File: src/rtl/sc_frontend_sequencer.sv
// Multi-channel RESET/SAMPLE/HOLD switch sequencer for the switched-capacitor ECG front-end.
// Optional macro SC_DEADTIME_EN inserts DT_CYC all-open cycles between switch patterns.
module sc_frontend_sequencer #(
    parameter int RST_CYC = 2,
    parameter int SMP_CYC = 8,
    parameter int HLD_CYC = 4,
    parameter int DT_CYC  = 1,
    parameter int NCH     = 3,
    parameter int CHW     = 2
) (
    input  logic           clk,
    input  logic           rst_n,
    input  logic           start,
    input  logic           abort,
    output logic           busy,
    output logic           done,
    output logic           adc_trig,
    output logic [CHW-1:0] ch_sel,
    output logic [1:0]     state,
    output logic           s2,
    output logic           s3,
    output logic           s4,
    output logic           s5,
    output logic           s6
);

    localparam int MAX_RS = (RST_CYC > SMP_CYC) ? RST_CYC : SMP_CYC;
    localparam int MAX_HD = (HLD_CYC > DT_CYC) ? HLD_CYC : DT_CYC;
    localparam int MAXC   = (MAX_RS > MAX_HD) ? MAX_RS : MAX_HD;
    localparam int CW     = $clog2(MAXC) + 1;

    localparam logic [1:0] ST_RESET  = 2'b00;
    localparam logic [1:0] ST_SAMPLE = 2'b01;
    localparam logic [1:0] ST_HOLD   = 2'b10;
    localparam logic [1:0] ST_IDLE   = 2'b11;

    localparam logic [CW-1:0]  LD_RST  = CW'(RST_CYC - 1);
    localparam logic [CW-1:0]  LD_SMP  = CW'(SMP_CYC - 1);
    localparam logic [CW-1:0]  LD_HLD  = CW'(HLD_CYC - 1);
    localparam logic [CHW-1:0] CH_LAST = CHW'(NCH - 1);

    // switch vectors ordered {s2,s3,s4,s5,s6}
    localparam logic [4:0] SW_SHORT  = 5'b01001;
    localparam logic [4:0] SW_SAMPLE = 5'b10110;
    localparam logic [4:0] SW_HOLD   = 5'b00110;

    logic [1:0]     r_state, w_state;
    logic [CW-1:0]  r_cnt, w_cnt;
    logic [CHW-1:0] r_ch, w_ch;
    logic           r_busy, r_done, r_trig;
    logic           w_done, w_trig;
    logic [4:0]     r_sw, w_sw;
`ifdef SC_DEADTIME_EN
    localparam logic [CW-1:0] LD_DT = CW'(DT_CYC - 1);
    logic r_dt, w_dt;
`endif

    always_comb begin
        w_state = r_state;
        w_cnt   = r_cnt;
        w_ch    = r_ch;
        w_done  = 1'b0;
        w_trig  = 1'b0;
`ifdef SC_DEADTIME_EN
        w_dt    = r_dt;
`endif
        if (r_state == ST_IDLE) begin
            if (start && !abort) begin
                w_state = ST_RESET;
                w_cnt   = LD_RST;
            end
        end else if (abort) begin
            w_state = ST_IDLE;
            w_cnt   = '0;
            w_ch    = '0;
`ifdef SC_DEADTIME_EN
            w_dt    = 1'b0;
`endif
        end else if (r_cnt != '0) begin
            w_cnt = r_cnt - CW'(1);
`ifdef SC_DEADTIME_EN
        end else if (!r_dt) begin
            // phase expired: hold the phase code with all switches open first
            w_dt  = 1'b1;
            w_cnt = LD_DT;
`endif
        end else begin
`ifdef SC_DEADTIME_EN
            w_dt = 1'b0;
`endif
            case (r_state)
                ST_RESET: begin
                    w_state = ST_SAMPLE;
                    w_cnt   = LD_SMP;
                end
                ST_SAMPLE: begin
                    w_state = ST_HOLD;
                    w_cnt   = LD_HLD;
                    w_trig  = 1'b1;
                end
                default: begin
                    if (r_ch == CH_LAST) begin
                        w_state = ST_IDLE;
                        w_cnt   = '0;
                        w_ch    = '0;
                        w_done  = 1'b1;
                    end else begin
                        w_state = ST_RESET;
                        w_cnt   = LD_RST;
                        w_ch    = r_ch + CHW'(1);
                    end
                end
            endcase
        end
    end

    always_comb begin
        case (w_state)
            ST_SAMPLE: w_sw = SW_SAMPLE;
            ST_HOLD:   w_sw = SW_HOLD;
            default:   w_sw = SW_SHORT;
        endcase
`ifdef SC_DEADTIME_EN
        if (w_dt) w_sw = '0;
`endif
    end

    always_ff @(posedge clk or negedge rst_n) begin
        if (!rst_n) begin
            r_state <= ST_IDLE;
            r_cnt   <= '0;
            r_ch    <= '0;
            r_busy  <= 1'b0;
            r_done  <= 1'b0;
            r_trig  <= 1'b0;
            r_sw    <= SW_SHORT;
        end else begin
            r_state <= w_state;
            r_cnt   <= w_cnt;
            r_ch    <= w_ch;
            r_busy  <= (w_state != ST_IDLE);
            r_done  <= w_done;
            r_trig  <= w_trig;
            r_sw    <= w_sw;
        end
    end

`ifdef SC_DEADTIME_EN
    always_ff @(posedge clk or negedge rst_n) begin
        if (!rst_n) r_dt <= 1'b0;
        else        r_dt <= w_dt;
    end
`endif

    assign state    = r_state;
    assign busy     = r_busy;
    assign done     = r_done;
    assign adc_trig = r_trig;
    assign ch_sel   = r_ch;
    assign s2       = r_sw[4];
    assign s3       = r_sw[3];
    assign s4       = r_sw[2];
    assign s5       = r_sw[1];
    assign s6       = r_sw[0];

endmodule
File: config.mk
export PLATFORM = asap7
export DESIGN_NAME = sc_frontend_sequencer
export DESIGN_NICKNAME = d
export VERILOG_FILES = /design/src/rtl/sc_frontend_sequencer.sv
export SDC_FILE = /design/constraint.sdc
export NUM_CORES = 1
export LEC_CHECK = 0
export ABC_AREA = 1
export BUFFER_PORTS_ARGS = -buffer_cell BUFx2_ASAP7_75t_R
export CORE_MARGIN = 1
export CORE_UTILIZATION = 36
export CORNER = WC
export DETAILED_ROUTE_END_ITERATION = 7
export PLACE_DENSITY_LB_ADDON = 0.3
export SYNTH_ARGS = -nofsm -noshare
export SYNTH_HDL_FRONTEND = slang
export SYNTH_SLANG_ARGS = --single-unit
export TNS_END_PERCENT = 20
File: constraint.sdc
# times in ps, capacitances in fF
create_clock -name clk -period 500 [get_ports clk]
set_clock_uncertainty 20 [all_clocks]
set_input_delay 100 -clock clk [delete_from_list [all_inputs] [get_ports clk]]
set_output_delay 100 -clock clk [all_outputs]
set_load 1 [all_outputs]
### Word-level counts from Yosys, hierarchy flattened

Index checks and enable logic that the tools add are counted.

* bitwise gates (word level): 1
* eq/ne operators: 9
* $add $sub $neg: 2
* reduce and logical (&&, ||, !) cells: 6
* muxes and demuxes: 26

Operators by type and width (number)
* $mux 2: 9
* $mux 4: 4
* $mux 1: 10
* $pmux 5 s2: 1
* $eq 2x2->1 const B: 3
* $pmux 3 s2: 1
* $eq 2x1->1 const B: 2
* $ne 2x1->1 const B: 2
* $ne 2x2->1 const B: 2
* $pmux 2 s2: 1
* $reduce_bool 4->1: 1
* $sub 4x1->4 const B: 1
* $reduce_and 3->1: 1
* $add 2x1->2 const B: 1
* $logic_not 2->1: 1
* $reduce_or 2->1: 1
* $logic_and 1x1->1: 1
* $logic_not 1->1: 1
* $not 1->1: 1

* input port bits: 4
* output and inout port bits: 12
* bits in registers: 16

### Logic depth before layout (Yosys ltp)

Gate-level depths: netlist (run 1).

* depth in word-level cells: 8
* depth in mapped cells: 7
* mapped depth without buffers: 6

### Least setup slack after synthesis (run 1)

Ideal clock, no wire load.

* path kind: reg2reg
* start point: register r_cnt[0]
* end point: register r_sw[2]
* path buffers: 0
* data required time: 441.8 ps
* stages on the path, launching flop included: 7
* path slack: 111.1 ps
* clock period less this slack: 388.9 ps
* arrival: 330.6 ps
* path through: DFFASRHQNx1 NAND2x2 NOR2x2 INVx4 OAI21x1 AOI21x1 XOR2x1

* longest elaborated chain between the ends: 6

Ends and longest elaborated chain
* start, declared: RTL line 48 `logic [CW-1:0] r_cnt, w_cnt;`
* start signal, assigned: RTL line 139 `r_cnt <= w_cnt;`
* $reduce_bool 4->1 (*): RTL line 79 `end else if (r_cnt != '0) begin`
* $mux 2 (*): RTL line 79
* $mux 2 (*): RTL line 72 `end else if (abort) begin`
* $mux 2 (*): RTL line 67 `if (r_state == ST_IDLE) begin`
* via w_state[0]: RTL line 47 `logic [1:0] r_state, w_state;`
* $eq 2x2->1 / $eq 2x1->1 (equally long branches): RTL line 118 `case (w_state)`
* $pmux 5 s2 (*): RTL line 118
* end signal, assigned: RTL line 144 `r_sw <= w_sw;`
* end, declared: RTL line 52 `logic [4:0] r_sw, w_sw;`

Mark *: on every way through the listed nets, which the timed path passes. The rest lies on a longest branch.
A chain may end at the register's enable or synchronous reset.

### Final worst setup path (run 1)

* start point: register r_cnt[0]
* end point: register r_sw[3]

Same word-level chain as after synthesis.

==> results of run 1 <==
-- per-layer routing --
layer  vias to the layer above  GRT usage (%)  wire [um]
M1                         299              -          -
M7                           -              0          0
M5                           0           2.38          7
M2                         406           8.87         66
M3                          23           8.19         86
M4                           8           1.32         13
M6                           0              0          0
-- power groups by stage --
stage / logic (uW) / registers (uW) / clock network [uW]
floorplan: 77.2 / 44.6 / 0
global placement: 86.1 / 47.0 / 0
detailed placement: 86.6 / 47.2 / 0
CTS: 86.9 / 46.4 / 18.6
global route: 91.1 / 47.0 / 19.5
finish: 85.8 / 46.2 / 18.2
-- placed cells by master, fill, tap and decap left out, types with 3 or more instances in the layout --
cell	count
AOI21x1	5
TIEHIx1	14
OAI21x1	9
DFFASRHQNx1	14
INVx1	15
BUFx2	18
NOR2x2	4
AND2x2	3
AO21x1	4
NAND2x1	8
-- cells by family after synthesis --
logic type	after synthesis	share of synthesized area [%]
AOI/OAI and AO/OA	20	18.5
xor gates and xnor gates	4	5.52
buffers and inverters	24	11.3
DFF	14	43.7
other	1	0.360
and+or+nand+nor	23	20.6
-- layout make-up --
class | instances | share of cell area [%]
clock buffer | 4 | 2.61
inverter | 20 | 6.68
multi-input combinational | 47 | 36.0
tap | 42 | 8.13
timing repair buffer | 15 | 7.26
sequential | 14 | 35.2
tie | 14 | 4.07
-- through the flow --
step                      instance area (um^2)  hold slack (ps)
after floorplan                           12.7             37.2
after global placement                    14.7             72.2
after detailed placement                  14.7             74.8
after CTS                                 15.1             19.0
after global routing                      15.1             17.2
final                                     15.1             19.0
-- flip-flops by register name, summed over array words and instances (netlist names) --
| name | count |
|---|---|
| state | 2 |
| r_sw | 3 |
| r_cnt | 4 |
| ch_sel | 2 |
| adc_trig | 1 |
| busy | 1 |
| done | 1 |
-- how the worst max path moves through the flow --
stage,start,endpoint,slack [ps],cells past startpoint
6_report,r_cnt[0]$_DFFE_PN0P_,r_sw[3]$_DFF_PN1_,95,6
5_1_grt,r_cnt[0]$_DFFE_PN0P_,ch_sel[1]$_DFFE_PN0P_,77,6
4_1_cts,r_cnt[0]$_DFFE_PN0P_,r_sw[3]$_DFF_PN1_,91,6
3_5_place_dp,r_cnt[0]$_DFFE_PN0P_,r_sw[3]$_DFF_PN1_,95,6
3_3_place_gp,state[1]$_DFF_PN1_,r_sw[2]$_DFF_PN0_,99,6
2_1_floorplan,r_cnt[0]$_DFFE_PN0P_,r_sw[2]$_DFF_PN0_,111,6
-- worst reg2reg max path, delay by kind of cell (launching register included) --
kind,cells,stage delay [ps]
AOI/OAI and AO/OA,2,63
xor gates and xnor gates,1,45
buffers and inverters,1,21
DFF,1,127
and+or+nand+nor,2,100
==> out/metrics.cfg, run 1 <==
[outcome]
status = completed

[logic_synthesis]
synth_ff_type = DFFASRHQNx1
synth_cells = 86
ys_async_sr_fraction_pct = 100
synth_top_area_share_pct = 43.7
ys_ff_latch = 14
synth.largest_area_cell = DFFASRHQNx1
synth_warnings = 1
synthTopCellsByArea = DFFASRHQNx1 (44%), OAI21x1 (8.6%), NAND2x1 (5.8%)
yosysMostFrequentCell = INVx1
synth.top_cells.by_count = INVx1 (15), DFFASRHQNx1 (14), OAI21x1 (9), NAND2x1 (8), AOI21x1 (5)
seq_area_frac_synth_pct = 43.7
ys_types = 24
synth_area_um2 = 12.1
syn_avg_cell_area_um2 = 0.141

[detailed_routing]
drc = 0
viasPerCell = 4.72
wl_um = 174
first_pass_iters = 2
avgRoutedWirePerCell_um = 1.12
ant_nets = 0
drtIter0Drc = 29
vias = 736

[placed_design]
place_inst = 152
hpwl_um = 152
place_ws_ps = 94.6
place_congestion = 0.457
port-buffer-count = 15

[setup_path]
critPathKind = reg2reg
arrival_ps = 418
critPathCaptureType = flip-flop
r2r_start = r_cnt[0]$_DFFE_PN0P_
path_delay_family = flip-flops
critPathSlowestCell = DFFASRHQNx1
crit_path_cell_trace = NAND2x2 > NOR2x2 > INVx4 > OAI21x1 > AOI21x1 > XOR2x1
rr_worst_depth = 6
slowest_delay_ps = 127
crit-reg2reg-capture = r_sw[3]$_DFF_PN1_
path_max_fanout = 6
crit_path_start_kind = flip-flop
cp.required_ps = 513
regToRegSetupSlack_ps = 95
critPathBufInv = 1

[clocking]
cts.path.max_buffers = 2
h-tree-depth = 1
ctsResizeCount = 0
clock_latency_ps = 62
clkSinkCount = 14
cts_made_buffers = 3
postCtsSetupBuffers = 0
cts_tree = done
cts_root_buf = BUFx2
clk_pin_slew_worst_paths_ps = 39
ctsHoldBuffers = 0

[final_layout]
drive_above_1_share_pct = 30.7
n_antenna_cell = 0
final_cell_count_no_fill = 156
nFillCells = 172
area_growth_pct = 24.0
final_core_util_pct = 46.0
nNetsFinal = 119
multiInputGateArea_um2 = 5.42
regArea_um2 = 5.31

[hold_path]
hold_path_class = in2async

[sta]
finalSetupViolations = 0
layout_min_cycle_time_ps = 405
rsz0062_at_grt = no
drv_slew = 0
clock.fmax_mhz = 2470
worst_slack_ps = 95.0
hold_viol = 0
tightest_slew_ps = 122
setup_tns_ps = 0
relSlewSlack_pct = 61.9
min_period_over_period_pct = 81.0

[power_and_ir_drop]
power_density_mw_per_mm2 = 9970
p_switching_uw = 66.9
p_comb_share_pct = 57.1
seqPwrFrac_pct = 30.8
irDropWorstVdd_mv = 4.65
p_int_uw = 83.1
clkPwrFrac_pct = 12.1
leakage_uw = 0.130
total_power_uw = 150
p_sw_share_pct = 44.6

[global_route]
grt_max_degree = 15
grt_pass1_wl_um = 321
grt_usage_pct = 4.20
grt_pass1_vias = 745
overflow = 0

[floorplanning]
die-area_um2 = 61.0
ios = 16
num_rows = 21
fp.dieH_um = 7.81
core_um2 = 32.8
die_x_um = 7.81
initial_core_util_pct = 37.1

[job]
maxCapViolCount = 0

Note: power is estimated with default switching activity, not from simulation.
==> run 2: changes to the inputs <==
Clock period 500 ps to 410 ps, I/O delays scaled along.
==> run 2 against run 1 <==
Effect of this change: global-route usage is essentially flat; worst setup slack lost 76 ps; critical path type unchanged; die area is the same; critical path depth is the same; sequential power grew 16%; largest cell class unchanged; final cell count grew 3.2%.
==> out/metrics.cfg, run 2 (synthesis results as in run 1) <==
[clocking]
cts.path.max_buffers = 2  ; unchanged
clock_latency_ps = 62  ; about the same
h-tree-depth = 1  ; unchanged
clk_pin_slew_worst_paths_ps = 40  ; about the same
ctsHoldBuffers = 0  ; unchanged
cts_root_buf = BUFx2
cts_tree = done
cts_made_buffers = 3  ; unchanged
ctsResizeCount = 0  ; unchanged
clkSinkCount = 14  ; unchanged

[detailed_routing]
viasPerCell = 4.97  ; +5.3%
wl_um = 182  ; +4.6%
vias = 800  ; +8.7%
drtIter0Drc = 0  ; -100%
first_pass_iters = 1  ; -1
ant_nets = 0  ; unchanged
drc = 0  ; unchanged
avgRoutedWirePerCell_um = 1.13  ; +1.3%

[job]
maxCapViolCount = 0  ; unchanged

[global_route]
grt_pass1_vias = 747  ; +0.27%
grt_max_degree = 15  ; unchanged
grt_usage_pct = 4.16  ; -0.038 points
overflow = 0  ; unchanged
grt_pass1_wl_um = 318  ; -0.93%

[power_and_ir_drop]
leakage_uw = 0.136  ; +4.7%
seqPwrFrac_pct = 28.3  ; -2.5 points
p_comb_share_pct = 60.0  ; +2.9 points
p_sw_share_pct = 44.3  ; -0.22 points
power_density_mw_per_mm2 = 12200  ; +23%
irDropWorstVdd_mv = 5.16  ; +11%
p_switching_uw = 83.6  ; +25%
p_int_uw = 105  ; +26%
clkPwrFrac_pct = 11.7  ; -0.4 points

[setup_path]
critPathKind = reg2reg
arrival_ps = 408  ; -10 ps
worstSetupStartpoint = state[1]$_DFF_PN1_
path_max_fanout = 5  ; -1
regToRegSetupSlack_ps = 19  ; -76 ps
critPathCaptureType = flip-flop
crit-reg2reg-capture = r_sw[2]$_DFF_PN0_
cp.required_ps = 427  ; -86 ps
rr_worst_depth = 6  ; unchanged
r2r_start = state[1]$_DFF_PN1_
worstSetupEndpoint = r_sw[2]$_DFF_PN0_
crit_path_start_kind = flip-flop

[floorplanning]
core_um2 = 32.8  ; unchanged
initial_core_util_pct = 37.1  ; unchanged
num_rows = 21  ; unchanged
fp.dieH_um = 7.81  ; unchanged
die_x_um = 7.81  ; unchanged
die-area_um2 = 61.0  ; unchanged
ios = 16  ; unchanged

[sta]
min_period_over_period_pct = 95.4  ; +14 points
tightest_slew_ps = 99.9  ; -21.8 ps
hold_slack_ps = 1.13  ; -17.8 ps
worst_slack_ps = 18.7  ; -76.3 ps
layout_min_cycle_time_ps = 391  ; -13.7 ps
clock.fmax_mhz = 2560  ; +3.5%
hold_viol = 0  ; unchanged
setup_tns_ps = 0  ; unchanged
rsz0062_at_grt = no
finalSetupViolations = 0  ; unchanged
relSlewSlack_pct = 68.8  ; +6.8 points
drv_slew = 0  ; unchanged

[final_layout]
drive_above_1_share_pct = 33.6  ; +2.9 points
final_common_cell = BUFx2
nNetsFinal = 124  ; +4.2%
final_cell_count_no_fill = 161  ; +3.2%
area_growth_pct = 27.0
top_regs = r_cnt x4, r_sw x3
largest-register = r_cnt
mostFrequentLayoutCells = BUFx2 (23), INVx1 (15), DFFASRHQNx1 (14), TIEHIx1 (14), OAI21x1 (9)
fin_area_um2 = 15.4  ; +2.4%
n_antenna_cell = 0  ; unchanged
largest_reg_flops = 4  ; unchanged
nFillCells = 188  ; +9.3%

[placed_design]
hpwl_um = 155  ; +1.8%
port-buffer-count = 15  ; unchanged
place_congestion = 0.457  ; unchanged
placed_area_um2 = 15.0  ; +2.0%
place_inst = 156  ; +2.6%
place_ws_ps = 16.0  ; -78.6 ps

[hold_path]
hold_path_class = in2async

[outcome]
status = completed

-- run 2: cell count changes in the layout (fill, tap and decap cells not counted) --
cell and delta:
BUFx2 +5
-- run 2: area by class of cell --
cell class / count / area [um^2] / area share, %
Sequential cell: 14 / 5.31 / 34.4
Clock buffer: 4 / 0.394 / 2.55
Timing Repair Buffer: 20 / 1.46 / 9.45
Inverter: 20 / 1.01 / 6.52
Tap cell: 42 / 1.22 / 7.94
Multi-Input combinational cell: 47 / 5.42 / 35.2
Tie cell: 14 / 0.612 / 3.97
-- run 2: power by group through the flow --
| stage | clock network, uW | logic (uW) | registers [uW] |
|---|---|---|---|
| final | 22.0 | 113 | 53.4 |
| after floorplan | 0 | 94.1 | 54.3 |
| after detailed placement | 0 | 112 | 54.9 |
| after global routing | 23.0 | 119 | 54.2 |
| after CTS | 22.4 | 112 | 54.1 |
| after global placement | 0 | 111 | 54.7 |
-- run 2: through the flow --
stage | total power (uW) | utilization [%]
3_5_place_dp | 167 | 45.7
6_report | 188 | 47.1
2_1_floorplan | 148 | -
4_1_cts | 188 | 46.9
3_3_place_gp | 165 | 45.7
5_1_grt | 196 | 47.1
-- run 2: layer usage --
layer | wire [um] | GRT usage (%) | vias up | share of wire [%]
M2 | 72 | 8.73 | 456 | 40
M6 | 0 | 0 | 0 | 0
M5 | 7 | 2.23 | 0 | 3.8
M7 | 0 | 0 | - | 0
M3 | 89 | 8.30 | 28 | 49
M4 | 12 | 1.25 | 7 | 6.6
M1 | - | - | 309 | -
-- run 2: worst max-delay path, stage by stage, from the launching register on --
cell and delay (ps):
DFFASRHQNx1 134, NOR2x2 43, NOR2x2 36, INVx2 27
AOI21x1 23, AOI21x1 40, XOR2x1 40
-- run 2: timing repair --
| action | CTS | global route |
|---|---|---|
| setup buffers | 0 | 1 |
| hold endpoints to repair | 0 | 0 |
| setup endpoints to repair | 0 | 3 |
-- run 2: worst min path at each step --
| stage | end |
|---|---|
| after floorplan | r_sw[3]$_DFF_PN1_ |
| after global placement | r_cnt[3]$_DFFE_PN0P_ |
| after detailed placement | r_cnt[3]$_DFFE_PN0P_ |
| after CTS | r_sw[4]$_DFF_PN0_ |
| after global routing | r_sw[4]$_DFF_PN0_ |
| final | r_sw[4]$_DFF_PN0_ |
==> run 3: changes to the inputs <==
Settings changed: PLACE_DENSITY_LB_ADDON 0.3 to not set.
==> run 3 against run 2 <==
Effect of this change: critical endpoint unchanged; sequential power increased by 0.9%; highest routed layer unchanged; cell area decreased by 1.1%; critical path depth unchanged; power decreased by 3.9%; via count decreased by 5.9%; final cell count decreased by 0.62%; die area unchanged; clock power decreased by 32%; sequential cell count unchanged; global-route usage decreased by 0.082 points; worst setup slack about the same; sequential share of layout area increased by 0.39 points.
==> out/metrics.cfg, run 3 (synthesis results as in run 1) <==
[sta]
min_period_over_period_pct = 95.4  ; about the same
layout_min_cycle_time_ps = 391  ; +0.0112 ps
finalSetupViolations = 0  ; unchanged
clock.fmax_mhz = 2560  ; about the same
hold_viol = 0  ; unchanged
relSlewSlack_pct = 66.5  ; -2.3 points
drv_slew = 0  ; unchanged
worst_slack_ps = 18.7  ; -0.0112 ps
hold_slack_ps = 4.94  ; +3.81 ps
setup_tns_ps = 0  ; unchanged
tightest_slew_ps = 107  ; +7.29 ps
rsz0062_at_grt = no

[outcome]
status = completed

[placed_design]
hpwl_um = 154  ; -0.71%
port-buffer-count = 15  ; unchanged
place_ws_ps = 20.1  ; +4.03 ps
place_congestion = 0.458  ; +0.31%

[setup_path]
slowest_delay_ps = 118  ; -16 ps
crit_path_start_kind = flip-flop
arrival_ps = 401  ; -8 ps
crit_path_cell_trace = NAND2x2 > NOR2x2 > INVx4 > OAI21x1 > AOI21x1 > XOR2x1
cp.required_ps = 419  ; -8 ps
rr_worst_depth = 6  ; unchanged
path_max_fanout = 5  ; unchanged
crit_cells = 6  ; unchanged
critPathBufInv = 1  ; unchanged
crit-reg2reg-capture = r_sw[2]$_DFF_PN0_
path_delay_family = flip-flops
worstSetupStartpoint = r_cnt[1]$_DFFE_PN0P_
worstSetupEndpoint = r_sw[2]$_DFF_PN0_
critPathKind = reg2reg
critPathSlowestCell = DFFASRHQNx1
critPathCaptureType = flip-flop
r2r_start = r_cnt[1]$_DFFE_PN0P_
regToRegSetupSlack_ps = 19  ; about the same

[hold_path]
hold_path_class = in2async

[clocking]
clock_latency_ps = 60  ; -2 ps
postCtsSetupBuffers = 0  ; unchanged
cts_made_buffers = 3  ; unchanged
clkSinkCount = 14  ; unchanged
ctsResizeCount = 0  ; unchanged
ctsHoldBuffers = 0  ; unchanged
h-tree-depth = 1  ; unchanged
cts_tree = done
clk_pin_slew_worst_paths_ps = 36  ; -3 ps
cts_root_buf = BUFx2
cts.path.max_buffers = 2  ; unchanged

[floorplanning]
die_x_um = 7.81  ; unchanged
num_rows = 21  ; unchanged
core_um2 = 32.8  ; unchanged
ios = 16  ; unchanged
die-area_um2 = 61.0  ; unchanged
initial_core_util_pct = 37.1  ; unchanged
fp.dieH_um = 7.81  ; unchanged

[power_and_ir_drop]
power_density_mw_per_mm2 = 11900  ; -2.8%
leakage_uw = 0.133  ; -2.6%
irDropWorstVdd_mv = 5.01  ; -2.8%

[final_layout]
area_growth_pct = 25.6
largest_reg_flops = 4  ; unchanged
top_regs = r_cnt x4, r_sw x3
mostFrequentLayoutCells = BUFx2 (23), INVx1 (15), DFFASRHQNx1 (14), TIEHIx1 (14), OAI21x1 (9)
drive_above_1_share_pct = 33.1  ; -0.56 points
nFillCells = 187  ; -0.53%
final_common_cell = BUFx2
n_antenna_cell = 0  ; unchanged
largest-register = r_cnt
nNetsFinal = 124  ; unchanged

[detailed_routing]
vias = 753  ; -5.9%
wl_um = 181  ; -0.55%
drtIter0Drc = 19  ; +19
first_pass_iters = 2  ; +1
avgRoutedWirePerCell_um = 1.13  ; about the same
ant_nets = 0  ; unchanged
drc = 0  ; unchanged
wl_m3_um = 86  ; -3.4%
detail_route.wirelength.m2_um = 71  ; -1.4%
routed-wl-m4_um = 15  ; +25%
viasPerCell = 4.71  ; -5.3%

[global_route]
grt_max_degree = 15  ; unchanged
grt_pass1_wl_um = 305  ; -4.1%
grt_pass1_vias = 737  ; -1.3%
grt_usage_pct = 4.08  ; -0.082 points
overflow = 0  ; unchanged

[job]
maxCapViolCount = 0  ; unchanged

-- run 3: cell types whose count changed in the layout (fill, tap and decap cells not counted) --
cell / before / now
BUFx8: 1 / 0
-- run 3: metrics by stage --
| stage | cells | utilization [%] | instance area (um^2) | power [uW] |
|---|---|---|---|---|
| after floorplan | 99 | - | 12.7 | 148 |
| after global placement | 157 | 45.9 | 15.0 | 168 |
| after detailed placement | 157 | 45.9 | 15.0 | 168 |
| after CTS | 160 | 46.6 | 15.3 | 183 |
| after global routing | 160 | 46.6 | 15.3 | 190 |
| final | 160 | 46.6 | 15.3 | 181 |
-- run 3: worst min-delay path by stage --
stage / endpoint / slack (ps) / depth (start not counted)
5_1_grt: r_cnt[2]$_DFFE_PN0P_ / 4 / 1
3_5_place_dp: r_cnt[3]$_DFFE_PN0P_ / 73 / 1
6_report: done$_DFF_PN0_ / 5 / 1
3_3_place_gp: r_cnt[3]$_DFFE_PN0P_ / 73 / 1
4_1_cts: r_cnt[2]$_DFFE_PN0P_ / 3 / 1
2_1_floorplan: r_sw[3]$_DFF_PN1_ / 19 / 0
-- run 3: worst register-to-register path: cells and delay by family (launching register included) --
kind,cells,stage delay (ps)
compound gates,2,65
xor+xnor,1,47
buf+inv,1,21
flops,1,118
simple gates,2,90
-- run 3: layer usage --
metal / vias to the layer above / part of all wire, % / track usage [%]
M1: 307 / - / -
M2: 405 / 39 / 8.45
M3: 34 / 48 / 7.98
M4: 7 / 8.3 / 1.39
M5: 0 / 4.4 / 2.38
M6: 0 / 0 / 0
M7: - / 0 / 0
-- run 3: where the power goes --
part / switching [uW] / internal [uW] / total [uW]
logic: 63.6 / 48.6 / 112
clock network: 9.04 / 5.88 / 14.9
registers: 9.54 / 44.4 / 53.9
total: 82.1 / 98.9 / 181
-- run 3: area by class of cell --
cell class | instances | area, um^2 | share of cell area, %
multi-input cells | 47 | 5.42 | 35.6
flip-flops and latches | 14 | 5.31 | 34.8
repair buffers | 20 | 1.46 | 9.56
well taps | 42 | 1.22 | 8.03
inverters | 20 | 1.01 | 6.60
tie cells | 14 | 0.612 | 4.02
clock buffers | 3 | 0.219 | 1.43
